## config.mk

```make
export PLATFORM = ihp-sg13g2
export DESIGN_NAME = wormhole_output_arbiter
export DESIGN_NICKNAME = d
export VERILOG_FILES = /design/src/rtl/wormhole_output_arbiter.sv
export SDC_FILE = /design/constraint.sdc
export NUM_CORES = 1
export LEC_CHECK = 0
export BUFFER_PORTS_ARGS = -buffer_cell sg13g2_buf_2
export CORE_MARGIN = 20
export CORE_UTILIZATION = 53
export CTS_CLUSTER_SIZE = 7
export DETAILED_ROUTE_END_ITERATION = 7
export PLACE_DENSITY = 0.9
export SYNTH_ARGS = -nofsm -noshare
export SYNTH_HDL_FRONTEND = slang
export SYNTH_SLANG_ARGS = --single-unit
```

## constraint.sdc

```tcl
create_clock -name clk -period 1.97 [get_ports clk]
set_input_delay 0.0985 -clock clk [delete_from_list [all_inputs] [get_ports clk]]
set_output_delay 0.0985 -clock clk [all_outputs]
set_load 0.02 [all_outputs]
```

## src/rtl/wormhole_output_arbiter.sv

```systemverilog
// -----------------------------------------------------------------------------
// wormhole_output_arbiter
//
// Per-output arbiter and flow controller for a 5-port wormhole mesh router.
// While idle it picks one input whose head flit (HEAD or SINGLE) targets this
// output, searching round-robin from rr_ptr. The grant is then held until that
// packet's TAIL (or the SINGLE flit itself) has been forwarded, so packets never
// interleave on the link. Flits move only when the owner is requesting and the
// downstream ON/OFF signal allows it.
//
// Ports:
//   clk        rising-edge clock
//   rst        asynchronous, active-low reset
//   req        per-input request: FIFO non-empty and head flit routed here
//   in_flits   head-of-queue flit of input i at [i*FLIT_SIZE +: FLIT_SIZE]
//   on_off     downstream back-pressure (1 = may send, 0 = stall)
//   grant      registered one-hot owner of this output, 0 when idle
//   rd_en      combinational FIFO pop = grant & req & {NUM_PORTS{on_off}}
//   out_flit   registered flit driven onto the link
//   out_wr_en  registered valid for out_flit
//   busy       high while a packet holds the output
//   err        sticky protocol error (BODY/TAIL seen at head while idle)
// -----------------------------------------------------------------------------
module wormhole_output_arbiter #(
    parameter int unsigned NUM_PORTS = 5,
    parameter int unsigned FLIT_SIZE = 8
) (
    input  logic                           clk,
    input  logic                           rst,
    input  logic [NUM_PORTS-1:0]           req,
    input  logic [NUM_PORTS*FLIT_SIZE-1:0] in_flits,
    input  logic                           on_off,
    output logic [NUM_PORTS-1:0]           grant,
    output logic [NUM_PORTS-1:0]           rd_en,
    output logic [FLIT_SIZE-1:0]           out_flit,
    output logic                           out_wr_en,
    output logic                           busy,
    output logic                           err
);

    localparam int unsigned PW = (NUM_PORTS > 1) ? $clog2(NUM_PORTS) : 1;

    localparam logic [0:0] ST_IDLE   = 1'b0;
    localparam logic [0:0] ST_LOCKED = 1'b1;

    // Flit type encodings carried in the top two bits of every flit.
    localparam logic [1:0] TYPE_BODY   = 2'b00;
    localparam logic [1:0] TYPE_TAIL   = 2'b01;
    localparam logic [1:0] TYPE_HEAD   = 2'b10;
    localparam logic [1:0] TYPE_SINGLE = 2'b11;

    // -------------------------------------------------------------------------
    // State
    // -------------------------------------------------------------------------
    logic [0:0]           state_q,    state_d;
    logic [NUM_PORTS-1:0] grant_q,    grant_d;
    logic [PW-1:0]        owner_q,    owner_d;
    logic [PW-1:0]        rr_ptr_q,   rr_ptr_d;
    logic [FLIT_SIZE-1:0] out_flit_q, out_flit_d;
    logic                 out_wr_q,   out_wr_d;
    logic                 err_q,      err_d;

    // -------------------------------------------------------------------------
    // Per-input flit decode
    // -------------------------------------------------------------------------
    logic [FLIT_SIZE-1:0] flit_arr [NUM_PORTS];
    logic [1:0]           ftype    [NUM_PORTS];
    logic [NUM_PORTS-1:0] eligible;
    logic [NUM_PORTS-1:0] bad_head;

    always_comb begin
        for (int unsigned i = 0; i < NUM_PORTS; i++) begin
            flit_arr[i] = in_flits[i*FLIT_SIZE +: FLIT_SIZE];
            ftype[i]    = flit_arr[i][FLIT_SIZE-1 -: 2];
            eligible[i] = req[i] && ((ftype[i] == TYPE_HEAD) || (ftype[i] == TYPE_SINGLE));
            bad_head[i] = req[i] && ((ftype[i] == TYPE_BODY) || (ftype[i] == TYPE_TAIL));
        end
    end

    // -------------------------------------------------------------------------
    // Round-robin search starting at rr_ptr_q. The index is formed one bit
    // wider than rr_ptr so rr_ptr + k cannot overflow before the explicit wrap.
    // -------------------------------------------------------------------------
    logic          win_found;
    logic [PW-1:0] win_idx;
    logic [PW:0]   probe;

    always_comb begin
        win_found = 1'b0;
        win_idx   = '0;
        probe     = '0;
        for (int unsigned k = 0; k < NUM_PORTS; k++) begin
            probe = {1'b0, rr_ptr_q} + (PW+1)'(k);
            if (probe >= (PW+1)'(NUM_PORTS)) begin
                probe = probe - (PW+1)'(NUM_PORTS);
            end
            if (!win_found && eligible[probe[PW-1:0]]) begin
                win_found = 1'b1;
                win_idx   = probe[PW-1:0];
            end
        end
    end

    // -------------------------------------------------------------------------
    // Owner-side transfer decode
    // -------------------------------------------------------------------------
    logic [FLIT_SIZE-1:0] owner_flit;
    logic [1:0]           owner_type;
    logic                 xfer;
    logic                 owner_last;
    logic [PW-1:0]        owner_next;

    always_comb begin
        owner_flit = flit_arr[owner_q];
        owner_type = owner_flit[FLIT_SIZE-1 -: 2];
        xfer       = (state_q == ST_LOCKED) && req[owner_q] && on_off;
        owner_last = (owner_type == TYPE_TAIL) || (owner_type == TYPE_SINGLE);
        if (owner_q == PW'(NUM_PORTS-1)) begin
            owner_next = '0;
        end else begin
            owner_next = owner_q + PW'(1);
        end
    end

    // -------------------------------------------------------------------------
    // Next-state logic
    // -------------------------------------------------------------------------
    always_comb begin
        state_d    = state_q;
        grant_d    = grant_q;
        owner_d    = owner_q;
        rr_ptr_d   = rr_ptr_q;
        out_flit_d = out_flit_q;
        out_wr_d   = 1'b0;
        err_d      = err_q;

        case (state_q)
            ST_IDLE: begin
                // A non-head flit presented at the head of a queue while no
                // packet is open means the upstream framing is broken.
                if (|bad_head) begin
                    err_d = 1'b1;
                end
                // Arbitration happens regardless of on_off; nothing moves
                // this cycle because grant_q is still zero.
                if (win_found) begin
                    state_d          = ST_LOCKED;
                    owner_d          = win_idx;
                    grant_d          = '0;
                    grant_d[win_idx] = 1'b1;
                end
            end
            default: begin
                // A stall (owner FIFO empty or downstream OFF) keeps the lock
                // and ignores every other request; rr_ptr only moves when the
                // packet completes.
                if (xfer) begin
                    out_flit_d = owner_flit;
                    out_wr_d   = 1'b1;
                    if (owner_last) begin
                        state_d  = ST_IDLE;
                        grant_d  = '0;
                        rr_ptr_d = owner_next;
                    end
                end
            end
        endcase
    end

    always_ff @(posedge clk or negedge rst) begin
        if (!rst) begin
            state_q    <= ST_IDLE;
            grant_q    <= '0;
            owner_q    <= '0;
            rr_ptr_q   <= '0;
            out_flit_q <= '0;
            out_wr_q   <= 1'b0;
            err_q      <= 1'b0;
        end else begin
            state_q    <= state_d;
            grant_q    <= grant_d;
            owner_q    <= owner_d;
            rr_ptr_q   <= rr_ptr_d;
            out_flit_q <= out_flit_d;
            out_wr_q   <= out_wr_d;
            err_q      <= err_d;
        end
    end

    // -------------------------------------------------------------------------
    // Outputs
    // -------------------------------------------------------------------------
    assign grant     = grant_q;
    assign rd_en     = grant_q & req & {NUM_PORTS{on_off}};
    assign out_flit  = out_flit_q;
    assign out_wr_en = out_wr_q;
    assign busy      = (state_q == ST_LOCKED);
    assign err       = err_q;

    // -------------------------------------------------------------------------
    // Structural invariants
    // -------------------------------------------------------------------------
    a_grant_onehot0 : assert property (@(posedge clk) disable iff (!rst)
        $onehot0(grant_q));
    a_grant_iff_locked : assert property (@(posedge clk) disable iff (!rst)
        ((state_q == ST_LOCKED) == (grant_q != '0)));
    a_rr_in_range : assert property (@(posedge clk) disable iff (!rst)
        (rr_ptr_q < PW'(NUM_PORTS)));

endmodule

```

* Yosys cells after proc, flatten, opt, wreduce, memory -nomap -nowiden
Index checks and enable logic that the tools add are counted. W data, S select, Z words.
Storage, ports and cells: bits in registers 22, bits of input ports 48, output and inout port bits 21, logic and storage cells 142
Cells by class: add/subtract/negate cells 10, order comparisons 14, equality and inequality tests 20, muxes and demuxes 43, bitwise gates (word level) 4, reductions and logical operators 44
Operator list (number):
- $mux W3 | 11
- $lt A3 B4 Y1 const B | 7
- $bmux W8 S3 | 1
- $eq A2 B2 Y1 const B | 11
- $mux W5 | 4
- $bmux W1 S3 | 6
- $mux W1 | 18
- $logic_and A1 B1 Y1 | 17
- $ge A4 B3 Y1 const B | 4
- $mux W8 | 2
- $sub A3 B3 Y3 const B | 5
- $eq A2 B1 Y1 const B | 6
- $logic_or A1 B1 Y1 | 11
- $and A5 B5 Y5 | 2
- $logic_not A2 Y1 | 5
- $add A3 B2 Y4 const B | 2
- $reduce_and A2 Y1 | 3
- $reduce_and A3 Y1 | 2
- $reduce_or A5 Y1 | 1
- $add A3 B1 Y4 const B | 1
- $add A3 B3 Y4 const B | 1
- $ge A4 B4 Y1 const B | 1
- $logic_not A1 Y1 | 4
- $ne A2 B1 Y1 const B | 2
- other kinds (8) | 8

* Logic depth before layout (Yosys ltp)
Gate-level depths: netlist (run 1).
depth in word-level cells 24, gate-level depth with buffers 12, depth with buffers taken out 8

* Worst setup path after synthesis (run 1)
OpenSTA, ideal clock, no wires.
path kind register -> register, start register rr_ptr_q[0], end register grant_q[1], in the netlist grant[1], library setup time 0.117 ns, arrival 1.310 ns, required time 1.853 ns, slack 0.542 ns, cell stages (with the launch flop) 12, path buffers 3, period minus slack after synthesis 1.428 ns, path through dfrbpq_1 -> buf_8 -> nor2b_2 -> buf_8 -> a22oi_1 -> nand3b_1 -> and2_2 -> nor2_2 -> a21o_2 -> buf_8 -> and3_1 -> a21o_1
On the way: cells in the longest elaborated chain, start to end 23, elaborated cells on any way between the ends 56, classes of those cells add/sub (9); order compare (7); mux (29); reduce/logical (11)
Ends and longest elaborated chain:
- from (decl) | RTL line 58 | logic [PW-1:0] rr_ptr_q, rr_ptr_d;
- from (signal assigned) | RTL line 183 | rr_ptr_q <= rr_ptr_d;
- branches (longest 23 deep; another with $add A3 B1 Y4)
- to (signal assigned) | RTL line 181 | grant_q <= grant_d;
- to (decl) | RTL line 56 | logic [NUM_PORTS-1:0] grant_q, grant_d;
Parallel ways; which one is timed is not known. The select of a mux whose other input is x is not followed. A chain may end at the register's enable or synchronous reset.

* Worst setup path after layout (run 1)
start register rr_ptr_q[0], end register grant_q[0], in the netlist grant[0]
Same word-level chain as after synthesis.

==> reports/metrics.cfg, run 1 <==
[global_routing]
grt_max_degree = 9
overflow = 0
grt_pass1_vias = 2077
grt_pass1_wl_um = 13400
track_usage_pct = 8.33
antenna_found_initial = 0

[clock_tree]
clk_latency_ns = 0.19
cts_buffer_depth = 2
path_clk_slew_ns = 0.05
clock_tree.htree_level_count = 2
numCtsBuffers = 5
cts_hold_buf = 0
clock-sinks = 22
cts_resized = 0
clock-root-buffer = buf_4
cts_tree = done

[flow_run]
cap_violations = 0

[worst_setup_path]
cp.arrival_ns = 1.88
cp_max_fo = 7
worstPathRequired_ns = 2.03
r2r_setup_slack_ns = 0.15
critPathKind = reg -> reg
crit_chain = nor2b_2, buf_1, a22oi_1, a22oi_1, nand2b_1, nor2_2, a221oi_1, nand4_1, buf_2, o21ai_1
worst_path_largest_cell_delay_ns = 0.26
cp_slowest_cell = dfrbpq_1
endpoint_kind = flip-flop
critPathMostFrequentCell = a22oi_1
start_kind = flip-flop

[place]
hpwlAfterDp_um = 7240
placed_cells = 302
portBuffers = 68
place_congestion = 0.539

[sta]
timing.final.crit_period_ns = 1.82
fanout_violations = 0
final.setup.tns_ns = 0
slew_headroom_pct = 84.9
setup_viol_count_final = 0
max_freq_mhz = 551
worst_pin_slew_ns = 0.378
finalClockSkew_ns = 0.00572
final_hold_viol_count = 0
min_period_over_period_pct = 92.2
drv_slew = 0

[floorplanning]
die_height_um = 120
coreArea_mm2 = 0.00599
dieArea_mm2 = 0.0143
rows = 20
pin_count = 69
die_x_um = 120
tap-cell-count = 0
initial_utilization_pct = 56.1

[power]
p_leak_nw = 148
ir_worst_vdd_uv = 13300
power_density_mw_per_mm2 = 664

[cells_and_area]
n_antenna_cell = 0
fin_nets = 360
stdcell_count = 312
syn2layout_area_growth_pct = 20.6
layout-drive-gt1-share_pct = 26.0
final_core_util_pct = 67.6

[yosys]
synthDistinctLibCells = 31
yosysWarnings = 1
avgSynthCellArea_um2 = 14.7
syn_nets = 277
syn_inst = 229
ys_seq_area_share_pct = 32.1
yosys_register_bits = 22
synth_area_mm2 = 0.00336

[detailed_routing]
final_antenna_net_count = 0
routed-wl-metal4_um = 654
wirelength_um = 8750
drtIter0Drc = 252
wire_per_inst_um = 28.0
viasPerCell = 6.81
wl_metal3_um = 3310
vias = 2126
drtPass1Iterations = 4
wl_metal2_um = 4760
drc = 0

[min_path]
holdCritPathClass = in -> async

[status]
outcome = complete, no violations

[through the flow]
step	cell area, um^2	hold slack (ns)	power, mW	setup slack [ns]
after floorplan	3360	0.196	2.12	0.542
after global placement	3940	0.292	2.42	0.250
after detailed placement	3940	0.296	2.45	0.223
after CTS	4020	0.124	2.66	0.194
after global routing	4050	0.121	2.86	-0.00879
final	4050	0.129	2.69	0.154
[final timing paths]
| check | from | endpoint | cells after the start |
|---|---|---|---|
| setup / recovery | rr_ptr_q[0]$_DFFE_PN0P_ | grant[0]$_DFFE_PN0P_ | 10 |
| hold / removal | rst | grant[1]$_DFFE_PN0P_ | 1 |
| setup reg to reg | rr_ptr_q[0]$_DFFE_PN0P_ | grant[0]$_DFFE_PN0P_ | 10 |
| hold reg to reg | out_flit[3]$_DFFE_PN0P_ | out_flit[3]$_DFFE_PN0P_ | 2 |
| max in group asynchronous | rst | grant[4]$_DFFE_PN0P_ | 3 |
| min in group clk | in_flits[33] | out_flit[1]$_DFFE_PN0P_ | 3 |
[where the power goes]
part           switching, mW  total (mW)  internal [mW]
registers              0.124        1.00          0.880
logic                  0.829        1.49          0.659
clock network         0.0989       0.196         0.0966
total                   1.05        2.69           1.64
[cell usage in the layout (no fill, tap or decap), types with 2 or more instances in the layout]
master | synthesis | routed
buf_2 | 2 | 69
dfrbpq_1 | 22 | 22
a21oi_1 | 21 | 21
nand2_1 | 20 | 20
buf_1 | 7 | 20
a22oi_1 | 17 | 17
nor2_1 | 17 | 17
o21ai_1 | 17 | 17
inv_1 | 14 | 16
a221oi_1 | 12 | 12
nand3_1 | 10 | 10
mux4_1 | 9 | 9
and3_1 | 9 | 9
and2_1 | 9 | 9
nor3_1 | 8 | 8
buf_4 | 0 | 5
nand2b_1 | 4 | 4
or2_1 | 4 | 4
nand3b_1 | 3 | 3
a21o_1 | 3 | 3
nor2b_1 | 3 | 3
nor3_2 | 2 | 2
nor2b_2 | 2 | 2
xnor2_1 | 2 | 2
nand4_1 | 2 | 2
[registers in the layout, summed over array words and instances (netlist names)]
| register | count |
|---|---|
| grant | 5 |
| owner_q | 3 |
| rr_ptr_q | 3 |
| out_wr_en | 1 |
| out_flit | 8 |
| busy | 1 |
| err | 1 |
[synthesized netlist by cell type]
library cell,n,area share [%]
nand2b_1,4,1.1
nand4_1,2,0.65
nor3_2,2,0.97
and2_2,1,0.32
mux4_1,9,10
a21o_2,1,0.43
nand2_1,20,4.3
nor2_2,1,0.32
a221oi_1,12,5.2
nor3_1,8,2.2
o21ai_1,17,4.6
and3_1,9,3.4
nor2b_1,3,0.81
xor2_1,1,0.43
xnor2_1,2,0.87
nor2b_2,2,0.76
nand3b_1,3,1.1
nand3_1,10,2.7
a21o_1,3,1.1
nor2_1,17,3.7
inv_1,14,2.3
a22oi_1,17,5.5
buf_8,4,2.8
dfrbpq_1,22,32
nor4_1,1,0.32
or2_1,4,1.1
buf_1,7,1.5
buf_2,2,0.54
a21oi_1,21,5.7
mux2_1,1,0.54
and2_1,9,2.4
[worst max-delay path, delay by kind of cell (launching register included)]
family                 cells  cell delay, ns
flip-flops                 1            0.26
buffers and inverters      2            0.31
AND/OR/NAND/NOR            4            0.58
AO/OA/AOI/OAI              4            0.55
[layer usage]
layer / GRT usage (%) / vias up / part of all wire (%)
Metal5: 0 / - / 0.25
Metal4: 0.271 / 4 / 7.5
Metal3: 11.2 / 123 / 38
Metal2: 23.5 / 961 / 54
Metal1: - / 1038 / -
[cell families (layout without fill, tap and decap cells)]
| logic type | after synthesis | count (layout) | share of synthesized area, % |
|---|---|---|---|
| multiplexers | 10 | 10 | 10.8 |
| AND/OR/NAND/NOR | 96 | 96 | 26.2 |
| AO/OA/AOI/OAI | 71 | 71 | 22.5 |
| flip-flops | 22 | 22 | 32.1 |
| XOR/XNOR | 3 | 3 | 1.30 |
| buffers and inverters | 27 | 110 | 7.14 |
[layout make-up]
type,instances,area [um^2]
multi-input combinational,180,2040
fill,288,1940
sequential,22,1080
timing repair buffer,89,771
inverter,14,76.2
clock buffer,5,72.6
clock inverter,2,10.9
[what timing repair did]
item / in CTS / in global routing
hold endpoints to repair: 0 / 0
setup buffers: 0 / 3
setup endpoints to repair: 0 / 2
No activity file was read; power rests on OpenSTA's default activity.
==> run 2, diff against run 1 <==
BUFFER_PORTS_ARGS = default   (was -buffer_cell sg13g2_buf_2)
CORE_UTILIZATION = 55   (was 53)
DONT_BUFFER_PORTS = 1   (was default)
PLACE_DENSITY = 0.8   (was 0.9)
==> run 2 against run 1 <==
Via count down 12%. Worst setup slack lost 0.024 ns. Register-to-register slack lost 0.02 ns. Combinational power decreased by 15%. Worst hold slack got worse by 0.067 ns. Clock power rose by 4%. Final area down 14%. Cell count fell by 21%. Clock skew shrank 0.0010 ns.
==> reports/metrics.cfg, run 2 (synthesis gave the netlist of run 1 again) <==
[clock_tree]
clock_tree.htree_level_count = 2
path_clk_slew_ns = 0.05
clk_latency_ns = 0.20
cts_buffer_depth = 2
cts_tree = done
numCtsBuffers = 5
clock-root-buffer = buf_4
clock-sinks = 22

[sta]
timing.final.crit_period_ns = 1.84
slew_headroom_pct = 87.0
setup_ws_ns = 0.130
finalClockSkew_ns = 0.00469
fanout_violations = 0
min_period_over_period_pct = 93.4
final_hold_viol_count = 0
setup_viol_count_final = 0
max_freq_mhz = 543
worst_pin_slew_ns = 0.325
timing.hold.ws_ns = 0.0612
drv_slew = 0

[cells_and_area]
final_cell_area_mm2 = 0.00349
n_antenna_cell = 0
fin_nets = 295
layout.cells.most_common_list = dfrbpq_1, a21oi_1, nand2_1
final_core_util_pct = 62.5
multi_input_area_mm2 = 0.00204
register_area_mm2 = 0.00108
syn2layout_area_growth_pct = 4.00
fill_cells = 296
layout-drive-gt1-share_pct = 5.67
final_common_cell = dfrbpq_1
largest_register_ffs = 8

[floorplanning]
dieArea_mm2 = 0.0140
initial_utilization_pct = 60.1
rows = 19
pin_count = 69
tap-cell-count = 0
die_height_um = 118
coreArea_mm2 = 0.00558
die_x_um = 118

[detailed_routing]
wl_metal2_um = 3800
top_layer_used = Metal4
final_antenna_net_count = 0
routed-wl-metal4_um = 455
vias = 1869
wire_per_inst_um = 33.3
drc = 0
viasPerCell = 7.57
wirelength_um = 8240
wl_metal3_um = 3980
drtIter0Drc = 196
drtPass1Iterations = 4

[worst_setup_path]
r2r_end = grant[0]$_DFFE_PN0P_
endpoint_kind = flip-flop
cp_max_fo = 8
start_kind = flip-flop
worstPathRequired_ns = 2.04
reg2reg_depth = 10
r2r_start = rr_ptr_q[2]$_DFFE_PN0P_
r2r_setup_slack_ns = 0.13
critPathKind = reg -> reg
cp.arrival_ns = 1.91

[min_path]
holdCritPathClass = in -> reg
worstHoldStart = in_flits[37]
holdPathStages = 2
worstHoldEndpoint = out_flit[5]$_DFFE_PN0P_

[power]
intPower_mw = 1.55
pwr-share-comb_pct = 49.3
p_leak_nw = 146
ir_worst_vdd_uv = 4040
seq_power_share_pct = 42.8
p_sw_mw = 1.02
power_density_mw_per_mm2 = 735
switching_share_pct = 39.7
p_clk_share_pct = 8.0

[global_routing]
track_usage_pct = 7.81
grt_pass1_vias = 1799
grt_max_degree = 23
grt_pass1_wl_um = 12000
antenna_found_initial = 0
overflow = 0

[place]
place_congestion = 0.590
hpwlAfterDp_um = 6570
placed_cell_area_mm2 = 0.00333
pre_cts_ws_ns = 0.175
portBuffers = 0

[flow_run]
cap_violations = 0

[status]
outcome = complete, no violations

-- run 2: worst max-delay path by stage --
stage	from	to	cells past startpoint	slack, ns
2_1_floorplan	rr_ptr_q[0]$_DFFE_PN0P_	grant[1]$_DFFE_PN0P_	11	0.54
3_3_place_gp	rr_ptr_q[2]$_DFFE_PN0P_	grant[0]$_DFFE_PN0P_	9	0.27
3_5_place_dp	rr_ptr_q[2]$_DFFE_PN0P_	grant[0]$_DFFE_PN0P_	9	0.17
4_1_cts	rr_ptr_q[2]$_DFFE_PN0P_	grant[0]$_DFFE_PN0P_	9	0.16
5_1_grt	rr_ptr_q[2]$_DFFE_PN0P_	grant[4]$_DFFE_PN0P_	11	-0.006
6_report	rr_ptr_q[2]$_DFFE_PN0P_	grant[0]$_DFFE_PN0P_	10	0.13
-- run 2: through the flow --
stage,power (mW),cells,TNS (ns)
after floorplan,2.12,229,0
after global placement,2.30,235,0
after detailed placement,2.33,235,0
after CTS,2.53,242,0
after global routing,2.71,247,-0.0109
final,2.57,247,0
-- run 2: worst max-delay path, cell delays in order, from the launching register on --
cell	delay [ns]
dfrbpq_1	0.27
buf_1	0.14
nor2b_2	0.22
a22oi_1	0.14
a22oi_1	0.19
nand2b_1	0.14
nor2_2	0.07
a21oi_1	0.17
nand4_1	0.16
buf_2	0.13
o21ai_1	0.09
-- run 2: area by class of cell --
type | instances | area share, %
Multi-Input combinational cell | 180 | 58.4
Clock buffer | 5 | 2.08
Clock inverter | 2 | 0.312
Sequential cell | 22 | 30.9
Inverter | 14 | 2.18
Timing Repair Buffer | 24 | 6.13
-- run 2: timing repair --
action / in CTS / in global routing
hold endpoints to repair: 0 / 8
hold buffers: 0 / 4
resized for setup: 0 / 0
setup buffers: 0 / 1
setup endpoints to repair: 0 / 1
-- run 2: metal layers --
metal / vias up / track usage, %
Metal5: - / 0
Metal4: 0 / 0
Metal3: 87 / 13.3
Metal2: 876 / 18.6
Metal1: 906 / -
-- run 2: power by group through the flow --
stage	Clock, mW	Combinational, mW	Sequential [mW]
2_1_floorplan	0	1.08	1.04
3_3_place_gp	0	1.19	1.11
3_5_place_dp	0	1.22	1.11
4_1_cts	0.207	1.22	1.10
5_1_grt	0.218	1.37	1.12
6_report	0.204	1.26	1.10
==> run 3, diff against run 2 <==
PLACE_DENSITY = 0.74   (was 0.8)
==> run 3 against run 2 <==
Die area is the same. Count of clock-buffer cells in the layout is the same. Wire length grew 5.3%. Maximum frequency grew 0.40%. Non-clock buffer count shrank 2. Largest power group unchanged. Critical path depth is the same. Sequential power is essentially flat. Global-route usage grew 0.68 points. Sequential share of layout area grew 0.29 points. Highest routed layer unchanged. Total power grew 0.72%. Clock skew shrank 0.0026 ns. Via count grew 4.4%.
==> reports/metrics.cfg, run 3 (synthesis gave the netlist of run 1 again) <==
[global_routing]
gr-usage-metal3_pct = 12.3
overflow = 0
use_metal4_pct = 1.02
antenna_found_initial = 0
grt_busiest_layer = Metal2
grt_pass1_vias = 1847
track_usage_pct = 8.49
metal2_usage_pct = 22.0
grt_max_degree = 23
grt_pass1_wl_um = 13200

[detailed_routing]
vias = 1951
wl_metal3_um = 3600
wirelength_um = 8670
viasPerCell = 7.96
wl_metal2_um = 4160
routed-wl-metal4_um = 910
drtPass1Iterations = 4
drc = 0
final_antenna_net_count = 0
wire_per_inst_um = 35.4
drtIter0Drc = 185

[clock_tree]
cts_buffer_depth = 2
path_clk_slew_ns = 0.04
clock-sinks = 22
clk_latency_ns = 0.19
cts_tree = done
clock_tree.htree_level_count = 2
clock-root-buffer = buf_4
numCtsBuffers = 5

[sta]
final.setup.tns_ns = 0
setup_ws_ns = 0.137
max_freq_mhz = 546
slew_headroom_pct = 86.2
setup_viol_count_final = 0
timing.final.crit_period_ns = 1.83
timing.hold.ws_ns = 0.00440
min_period_over_period_pct = 93.0
final_hold_viol_count = 0
finalClockSkew_ns = 0.00209
drv_slew = 0
worst_pin_slew_ns = 0.345
fanout_violations = 0

[status]
outcome = complete, no violations

[worst_setup_path]
endpoint_kind = flip-flop
r2r_end = grant[0]$_DFFE_PN0P_
r2r_start = rr_ptr_q[2]$_DFFE_PN0P_
r2r_setup_slack_ns = 0.14
start_kind = flip-flop
critPathKind = reg -> reg
reg2reg_depth = 10
cp.arrival_ns = 1.90
worstPathRequired_ns = 2.04
cp_max_fo = 8

[power]
p_clk_share_pct = 7.6
p_leak_nw = 151
p_sw_mw = 1.03
switching_share_pct = 39.9
pwr-share-comb_pct = 49.4
intPower_mw = 1.55
seq_power_share_pct = 42.9
ir_worst_vdd_uv = 11100
power_density_mw_per_mm2 = 747

[floorplanning]
rows = 19
die_x_um = 118
initial_utilization_pct = 60.1
coreArea_mm2 = 0.00558
die_height_um = 118
pin_count = 69
dieArea_mm2 = 0.0140
tap-cell-count = 0

[place]
hpwlAfterDp_um = 7050
placed_cell_area_mm2 = 0.00330
portBuffers = 0
placed_cells = 231
pre_cts_ws_ns = 0.0662
place_congestion = 0.572

[cells_and_area]
final_common_cell = dfrbpq_1
fill_cells = 288
register_area_mm2 = 0.00108
stdcell_count = 245
largest_register_ffs = 8
n_antenna_cell = 0
layout-drive-gt1-share_pct = 5.71
final_cell_area_mm2 = 0.00346
multi_input_area_mm2 = 0.00204
layout.cells.most_common_list = dfrbpq_1, a21oi_1, nand2_1
syn2layout_area_growth_pct = 3.03
fin_nets = 293

[min_path]
holdCritPathClass = in -> async

[flow_run]
cap_violations = 0

[run 3: changes by cell type in the layout (fill, tap and decap cells not counted), sizes merged]
| cell | delta |
|---|---|
| dlygate4sd3 | -2 |
[run 3: timing repair]
item	CTS	global route
hold buffers	0	2
setup endpoints to repair	0	4
endpoints found under the hold margin	0	6
setup buffers	0	5
resized for setup	0	0
[run 3: cell type report]
type                    instances  share of cell area, %
clock buffers                   5                   2.10
clock inverters                 2                  0.315
inverters                      14                   2.20
multi-input cells             180                   59.0
flip-flops and latches         22                   31.2
repair buffers                 22                   5.25
[run 3: routing by layer]
layer | part of all wire, % | vias up
Metal1 | - | 904
Metal2 | 48 | 887
Metal3 | 42 | 160
Metal4 | 10 | 0
Metal5 | 0 | -
[run 3: through the flow]
step / util, % / total power [mW]
2_1_floorplan: - / 2.12
3_3_place_gp: 59.2 / 2.28
3_5_place_dp: 59.2 / 2.33
4_1_cts: 60.7 / 2.53
5_1_grt: 61.9 / 2.74
6_report: 61.9 / 2.58
[run 3: critical path: stages, from the launching register on]
cell and delay [ns]:
dfrbpq_1 0.24, buf_1 0.19, nor2b_2 0.20, a221oi_1 0.10, a22oi_1 0.20, nand2b_1 0.14
nor2_2 0.09, a221oi_1 0.19, nand4_1 0.15, buf_2 0.12, o21ai_1 0.09
[run 3: power groups by stage]
stage,clock [mW],combinational [mW],sequential [mW]
6_report,0.198,1.28,1.11
5_1_grt,0.213,1.39,1.13
4_1_cts,0.200,1.21,1.12
3_5_place_dp,0,1.20,1.12
3_3_place_gp,0,1.16,1.11
2_1_floorplan,0,1.08,1.04
[run 3: worst max-delay path by stage]
stage                            start              endpoint  slack, ns  cells past startpoint
6_report       rr_ptr_q[2]$_DFFE_PN0P_  grant[0]$_DFFE_PN0P_       0.14                     10
5_1_grt        rr_ptr_q[2]$_DFFE_PN0P_  grant[0]$_DFFE_PN0P_     -0.007                     10
4_1_cts        rr_ptr_q[2]$_DFFE_PN0P_  grant[0]$_DFFE_PN0P_       0.06                      9
3_5_place_dp   rr_ptr_q[2]$_DFFE_PN0P_  grant[0]$_DFFE_PN0P_       0.07                      9
3_3_place_gp   rr_ptr_q[2]$_DFFE_PN0P_  grant[0]$_DFFE_PN0P_       0.12                      9
2_1_floorplan  rr_ptr_q[0]$_DFFE_PN0P_  grant[1]$_DFFE_PN0P_       0.54                     11
